File: config.mk
export PLATFORM = ihp-sg13g2
export DESIGN_NAME = sine_period_meter
export DESIGN_NICKNAME = d
export VERILOG_FILES = /design/src/rtl/sine_period_meter.sv
export SDC_FILE = /design/constraint.sdc
export NUM_CORES = 1
export LEC_CHECK = 0
export ABC_AREA = 1
export BUFFER_PORTS_ARGS = -buffer_cell sg13g2_buf_2
export CORE_MARGIN = 25
export CORE_UTILIZATION = 58
export CTS_BUF_LIST = sg13g2_buf_4
export DETAILED_ROUTE_END_ITERATION = 12
export HOLD_SLACK_MARGIN = 0.02
export PLACE_DENSITY = 0.84
export SYNTH_ARGS = -nofsm -noshare
export SYNTH_HDL_FRONTEND = slang
export SYNTH_SLANG_ARGS = --single-unit
File: constraint.sdc
create_clock -name clk -period 2.72 [get_ports clk]
set_input_delay 0 -clock clk [delete_from_list [all_inputs] [get_ports clk]]
set_output_delay 0 -clock clk [all_outputs]
set_load 0.01 [all_outputs]
File: src/rtl/sine_period_meter.sv
// sine_period_meter
// Measures the period, in samples, of an 8-bit offset-binary tone. A rising
// mid-scale crossing is detected with a Schmitt level (thresholds MID+/-HYST).
// The period between consecutive crossings is reported on period_out with a
// one-cycle period_valid strobe. locked shows that consecutive periods agree
// within TOL. overflow is sticky and shows that a period exceeded 2^PW-1 samples.
// Optional build macro PERIOD_AVG_EN reports a sliding 4-period average
// instead of the raw period.
module sine_period_meter #(
  parameter int DATA_W = 8,
  parameter int PW     = 12,
  parameter int MID    = 128,
  parameter int HYST   = 8,
  parameter int TOL    = 1
) (
  input  logic              clk,
  input  logic              rst,
  input  logic              sample_valid,
  input  logic [DATA_W-1:0] sample,
  output logic [PW-1:0]     period_out,
  output logic              period_valid,
  output logic              locked,
  output logic              overflow
);

  localparam logic [DATA_W-1:0] TH_H    = DATA_W'(MID + HYST);
  localparam logic [DATA_W-1:0] TH_L    = DATA_W'(MID - HYST);
  localparam logic [PW-1:0]     CNT_MAX = {PW{1'b1}};
  localparam logic [PW:0]       TOL_W   = (PW+1)'(TOL);

  typedef enum logic [1:0] {SEARCH, ARM, FIRST, MEASURE} state_t;

  function automatic logic [PW-1:0] sat_inc(input logic [PW-1:0] v);
    return (v == CNT_MAX) ? v : v + PW'(1);
  endfunction

  function automatic logic [PW:0] abs_diff(input logic [PW-1:0] a, input logic [PW-1:0] b);
    logic signed [PW:0] d;
    d = $signed({1'b0, a}) - $signed({1'b0, b});
    return (d < 0) ? $unsigned(-d) : $unsigned(d);
  endfunction

  state_t        state, state_nxt;
  logic          hi, hi_lvl_p0, hi_nxt, edge_p0;
  logic [PW-1:0] cnt, cnt_nxt;
  logic [PW-1:0] prev_period, prev_nxt;
  logic          report_p0, lock_nxt, ovf_nxt;
  logic [PW-1:0] period_nxt;
  logic          pv_nxt;
  logic [PW-1:0] period_p1;
  logic          vld_p1;

  assign period_out   = period_p1;
  assign period_valid = vld_p1;

  // Stage p0: Schmitt level from the incoming sample and rising-edge detect
  always_comb begin
    hi_lvl_p0 = hi;
    if (sample >= TH_H)
      hi_lvl_p0 = 1'b1;
    else if (sample <= TH_L)
      hi_lvl_p0 = 1'b0;
    hi_nxt  = sample_valid ? hi_lvl_p0 : hi;
    edge_p0 = sample_valid & hi_lvl_p0 & ~hi;
  end

  // Stage p0: measurement FSM state register
  always_ff @(posedge clk or posedge rst) begin
    if (rst)
      state <= SEARCH;
    else
      state <= state_nxt;
  end

  // Stage p0: next state, counter and lock decisions; nothing moves without a valid sample
  always_comb begin
    state_nxt = state;
    cnt_nxt   = cnt;
    prev_nxt  = prev_period;
    report_p0 = 1'b0;
    lock_nxt  = locked;
    ovf_nxt   = overflow;
    if (sample_valid) begin
      case (state)
        SEARCH: begin
          // a capture that starts in the high half must see the low half first
          if (!hi_lvl_p0)
            state_nxt = ARM;
        end
        ARM: begin
          if (edge_p0) begin
            cnt_nxt   = PW'(1);
            state_nxt = FIRST;
          end
        end
        FIRST, MEASURE: begin
          if (edge_p0) begin
            report_p0 = 1'b1;
            prev_nxt  = cnt;
            cnt_nxt   = PW'(1);
            state_nxt = MEASURE;
            if (state == MEASURE)
              lock_nxt = (abs_diff(cnt, prev_period) <= TOL_W);
          end else if (cnt == CNT_MAX) begin
            ovf_nxt   = 1'b1;
            lock_nxt  = 1'b0;
            state_nxt = ARM;
          end else begin
            cnt_nxt = sat_inc(cnt);
          end
        end
        default: state_nxt = SEARCH;
      endcase
    end
  end

`ifdef PERIOD_AVG_EN
  logic [PW-1:0] hist [4];
  logic [PW+1:0] sum, sum_nxt;
  logic [2:0]    n_hist;
  logic          clr_hist_p0;

  // leaving FIRST/MEASURE for ARM only happens on overflow
  assign clr_hist_p0 = (state_nxt == ARM) && (state != ARM);

  // Stage p0: sliding sum over the last four periods and the averaged result
  always_comb begin
    sum_nxt    = sum + {2'b00, cnt} - {2'b00, hist[3]};
    period_nxt = sum_nxt[PW+1:2];
    pv_nxt     = report_p0 && (n_hist >= 3'd3);
  end

  // Stage p1: period history, cleared on overflow
  always_ff @(posedge clk or posedge rst) begin
    if (rst) begin
      hist   <= '{default: '0};
      sum    <= '0;
      n_hist <= '0;
    end else if (clr_hist_p0) begin
      hist   <= '{default: '0};
      sum    <= '0;
      n_hist <= '0;
    end else if (report_p0) begin
      hist[0] <= cnt;
      hist[1] <= hist[0];
      hist[2] <= hist[1];
      hist[3] <= hist[2];
      sum     <= sum_nxt;
      if (n_hist != 3'd4)
        n_hist <= n_hist + 3'd1;
    end
  end
`else
  // Stage p0: raw period straight from the counter
  always_comb begin
    period_nxt = cnt;
    pv_nxt     = report_p0;
  end
`endif

  // Stage p1: registered measurement state and outputs
  always_ff @(posedge clk or posedge rst) begin
    if (rst) begin
      hi          <= 1'b0;
      cnt         <= '0;
      prev_period <= '0;
      period_p1   <= '0;
      vld_p1      <= 1'b0;
      locked      <= 1'b0;
      overflow    <= 1'b0;
    end else begin
      hi          <= hi_nxt;
      cnt         <= cnt_nxt;
      prev_period <= prev_nxt;
      locked      <= lock_nxt;
      overflow    <= ovf_nxt;
      vld_p1      <= pv_nxt;
      if (pv_nxt)
        period_p1 <= period_nxt;
    end
  end

endmodule

Yosys cells after proc, flatten, opt, wreduce, memory -nomap -nowiden

Index checks and enable logic that the tools add are counted.
W data, S select, Z words.

Multiply operators: 0
Reductions and logical operators: 9
Equality and inequality tests: 9
Mux-type cells: 18
Bitwise gates (word level): 4
Shifts and indexed selects: 0
Div/mod/pow operators: 0
Order comparisons: 4
Add/subtract/negate cells: 3

Operators with widths:

| kind                    | count |
|---|---|
| $mux W12                | 3 |
| $pmux W12 S2            | 1 |
| $reduce_and A4 Y1       | 4 |
| $le A13 B1 Y1 const B   | 1 |
| $lt A13 B1 Y1 const B   | 1 |
| $mux W13                | 1 |
| $neg A13 Y13            | 1 |
| $sub A12 B12 Y13        | 1 |
| $add A12 B1 Y12 const B | 1 |
| $eq A12 B12 Y1 const B  | 1 |
| $ge A8 B8 Y1 const B    | 1 |
| $le A8 B7 Y1 const B    | 1 |
| $mux W1                 | 8 |
| $mux W2                 | 4 |
| $ne A3 B3 Y1 const B    | 2 |
| $pmux W2 S3             | 1 |
| $eq A2 B2 Y1 const B    | 2 |
| $ne A2 B2 Y1 const B    | 2 |
| $reduce_bool A2 Y1      | 2 |
| $reduce_and A3 Y1       | 1 |
| $and A1 B1 Y1           | 2 |
| $eq A2 B1 Y1 const B    | 1 |
| $logic_not A2 Y1        | 1 |
| $ne A2 B1 Y1 const B    | 1 |
| 2 further kinds         | 3 |

RAM bits: 0
Memories kept: 0
ROM bits: 0
Register bits after elaboration: 42
Logic and storage cells: 55
Bits in latches: 0

Logic depth before layout (Yosys ltp)

Word-level depth: 8
Gate-level depth with buffers: 23
Depth with buffers taken out: 23

Least setup slack after synthesis

No wires, ideal clock.

Kind: register to register
Start: register cnt[0]
End: register state[0]
Buffers on the path: 0
Arrival: 1.416 ns
Slack: 1.177 ns
Required time: 2.593 ns
Cell stages (with the launch flop): 22
Cells stage by stage: dfrbpq_1 nand2_2 nor2_2 inv_2 nor2_2 inv_2 nor2_2 inv_2 nor2_2 inv_2 nor2_2 inv_2 nor2_2 nand2_2 nor2_2 inv_2 nor2_2 inv_2 o21ai_1 and2_1 o21ai_1 o21ai_1

Longest elaborated chain between the ends: 3

RTL lines:

| item                        | line | RTL |
|---|---|---|
| from (decl)                 | 45   | `logic [PW-1:0] cnt, cnt_nxt;` |
| from (signal assigned)      | 173  | `cnt <= cnt_nxt;` |
| $eq A12 B12 Y1              | 104  | `end else if (cnt == CNT_MAX) begin` |
| $ne A3 B3 Y1 (no line)      | n/a  |  |
| $reduce_and A4 Y1 (no line) | n/a  |  |
| to (signal assigned)        | 72   | `state <= state_nxt;` |
| to (decl)                   | 43   | `state_t state, state_nxt;` |

No other way between the ends.
A chain may end at the register's enable or synchronous reset.

Final worst setup path

Start: register cnt[0]
End: register cnt[9]

Longest elaborated chain between the ends: 4

RTL lines:

| item            | line | RTL |
|---|---|---|
| $add A12 B1 Y12 | 34   | `return (v == CNT_MAX) ? v : v + PW'(1);` |
| $mux W12        | 104  |  |
| $mux W12        | 97   | `if (edge_p0) begin` |
| $pmux W12 S2    | 84   | `case (state)` |

Several ways; a longest one is shown, not always the timed one. The select of a mux whose other input is x is not followed.

==> metrics <==
hold violation count in the final report 0; layout net count 334; Die Height 128.6 um; share of synthesized area occupied by flip-flops and latches 41.04%; core footprint 0.005879 mm^2; count of endpoints failing setup in the final report 0; Internal Power 1168 uW; largest vdd supply drop 4093 uV; proportion of total power due to net switching 34.31%; initial core utilization 60.93%; per-cell routed wire length 20.11 um; Fillers 310; number of global-route vias before repair 1812; share of the clock period used by the worst path after layout 68.79%; count of nets left with antenna violations after detail routing 0; clock insertion delay at the later pin of the skew report 0.22 ns; warning count from the yosys run 1; register cell area after layout 0.001470 mm^2; area of the multi-input gates 0.001831 mm^2; Worst Path Arrival 1.97 ns; count of input and output buffers 25; number of library cell types mapped by synthesis 23; PostCTS Resize Cnt 0; peak fanout along the critical path 7; fraction of layout instances using a drive strength above 1 17.96%; r2r startpoint cnt[0]; detailed-route via count 1878; initial antenna violation count 0; signed area change from the synthesized netlist to the final layout 11.96%; register bit count reported by yosys 30; Chip Width 128.6 um; Avg Synthesized Cell Area 12.79 um^2; GR Util All Layers 5.862%; Min-Delay Path Class in2reg; max-slew violations 0; final weighted congestion in routability-driven placement 0.4976; number of max-fanout violations in the final report 0; number of violations of the max-capacitance limit 0; root buffer cell buf_4; synthesized net count 291; switching component of the power 610.1 uW; initial DRC count 93; Power per Cell Area 443.5 mW/mm^2; post-placement worst setup slack 0.8813 ns; wire length of the first global-routing pass 10.62 mm; CP required 2.82 ns; worst setup margin 0.8490 ns; number of buffers inserted to repair setup after CTS 0; overall die area 0.01653 mm^2; Total Negative Setup Slacks 0 ns; Final Critical Period 1.871 ns; kind of launch point of the worst setup path flop; worst reg2reg setup slack 0.85 ns; Rows 20; mean number of vias per cell 5.814; Cells after Synth 280; Clk network pwr share 12.6%; relative slew slack 90.17%; Setup Skew 0.002829 ns; Static Leakage 0.1344 uW; sum of routed wire length over all layers 6.495 mm; power after layout 1778 uW; total of hold buffers inserted after clock tree synthesis 1; CTS Sinks 30; RSZ-0062 raised after global routing no; diodes inserted 0; number of buffers between clock root and the deepest sink 2; CTS tree built; class of the most critical setup path reg2reg; I/O pin count 26; clock input transition at the sequential cells of the worst setup and hold paths 0.04 ns; number of buffers inserted during clock tree synthesis 9; capture point of the critical path cnt[9]; R2R cell count 22; Comb power frac 40.3%; largest net degree at the start of global routing 9; start point of the critical path cnt[0]; number of optimization iterations in the first detailed-route pass 4; Slew @ Worst Pin 0.2466 ns; nature of the critical path endpoint flop; DRC Markers 0; result of the run finished, final reports clean; CTS H-Tree Depth 3; Taps Inserted 0; cell area after synthesis 0.003582 mm^2; sequential power share 47.0%; R2R Path End cnt[9]; dpl hpwl 5.324 mm; sum of overflow across all layers after global routing 0; upper clock frequency limit 534.5 MHz
[cell usage after synthesis]
cell type / n / area [um^2]
nand2b_2: 1 / 14.52
a21oi_1: 18 / 163.3
and2_1: 1 / 9.072
buf_1: 2 / 14.52
inv_1: 35 / 190.5
nand3_1: 17 / 154.2
nor3_1: 5 / 45.36
dfrbpq_1: 30 / 1470
nand2_2: 3 / 32.66
nor2b_1: 5 / 45.36
nor2_1: 24 / 174.2
o21ai_1: 25 / 226.8
inv_4: 1 / 10.89
a22oi_1: 11 / 119.3
inv_2: 9 / 65.32
nor2_2: 10 / 108.9
or2_1: 2 / 18.14
nand2b_1: 4 / 36.29
nand2_1: 59 / 428.2
xor2_1: 2 / 29.03
xnor2_1: 13 / 188.7
nand4_1: 2 / 21.77
or4_1: 1 / 14.52
[registers in the layout, summed over array words and instances, names as in the netlist]
signal and count:
prev_period 12, overflow 1, cnt 12, locked 1, hi 1, period_valid 1, state 2
[final cells by class]
type                       count  area share, %
clock buffer                   9          3.258
inverter                      45          6.652
clock inverter                 2         0.2715
sequential                    30          36.65
multi-input combinational    203          45.66
timing repair buffer          34          7.511
[layout by cell type (no fill, tap or decap), types with 3 or more instances in the layout]
master / netlist / final
buf_4: 0 / 9
nand3_1: 17 / 17
nand2_2: 3 / 3
dfrbpq_1: 30 / 30
nor3_1: 5 / 5
nand2b_1: 4 / 4
inv_1: 35 / 37
o21ai_1: 25 / 25
a22oi_1: 11 / 11
inv_2: 9 / 9
nor2_1: 24 / 24
nor2_2: 10 / 10
nand2_1: 59 / 59
a21oi_1: 18 / 18
nor2b_1: 5 / 5
buf_1: 2 / 8
xnor2_1: 13 / 13
buf_2: 0 / 25
[critical path, stage by stage (launching register included)]
cell      delay (ns)
dfrbpq_1        0.25
nand2_2         0.09
nor2_2          0.07
inv_2           0.04
nor2_2          0.05
inv_2           0.04
nor2_2          0.05
inv_2           0.05
nor2_2          0.08
inv_2           0.05
nor2_2          0.08
inv_2           0.05
nor2_2          0.06
nand2_2         0.08
nor2_2          0.07
inv_2           0.04
nor2_2          0.07
nand3_1         0.13
nand2_2         0.12
inv_4           0.05
buf_1           0.12
nand4_1         0.06
o21ai_1         0.05
[power by group through the flow]
| stage | logic, uW | clock network (uW) | registers, uW |
|---|---|---|---|
| detailed placement | 707 | 0 | 845 |
| global placement | 689 | 0 | 841 |
| floorplan | 507 | 0 | 845 |
| global route | 811 | 249 | 851 |
| finish | 717 | 225 | 837 |
| CTS | 713 | 230 | 838 |
[cell families (layout without fill, tap and decap cells)]
kind of cell              count (synthesis)  after routing  share of synthesized area, %
AOI/OAI and AO/OA                        54             54                         14.23
xor gates and xnor gates                 15             15                         6.080
buffers and inverters                    47             90                         7.853
DFF                                      30             30                         41.04
and+or+nand+nor                         134            134                         30.80
[worst min-delay path by stage]
| stage | start | to | slack [ns] | cells after the start |
|---|---|---|---|---|
| 6_report | sample[7] | hi | 0.08 | 5 |
| 5_1_grt | sample[7] | hi | 0.09 | 5 |
| 4_1_cts | sample[7] | hi | 0.07 | 5 |
| 3_5_place_dp | sample_valid | hi | 0.18 | 2 |
| 3_3_place_gp | sample_valid | hi | 0.17 | 2 |
| 2_1_floorplan | sample_valid | hi | 0.07 | 1 |
[routing by layer]
| layer | track usage, % | wire length (um) | up-vias |
|---|---|---|---|
| Metal4 | 0.1730 | 245 | 0 |
| Metal3 | 9.318 | 2880 | 64 |
| Metal2 | 14.56 | 3369 | 804 |
| Metal5 | 0 | 0 | - |
| Metal1 | - | - | 1010 |
[through the flow]
step / hold WS, ns / std cells / cell area (um^2) / util (%)
2_1_floorplan: 0.07382 / 280 / 3582 / -
3_3_place_gp: 0.1728 / 311 / 3852 / 65.52
3_5_place_dp: 0.1766 / 311 / 3852 / 65.52
4_1_cts: 0.07123 / 323 / 4010 / 68.21
5_1_grt: 0.09489 / 323 / 4010 / 68.21
6_report: 0.07792 / 323 / 4010 / 68.21
No activity file was read; power rests on OpenSTA's default activity.
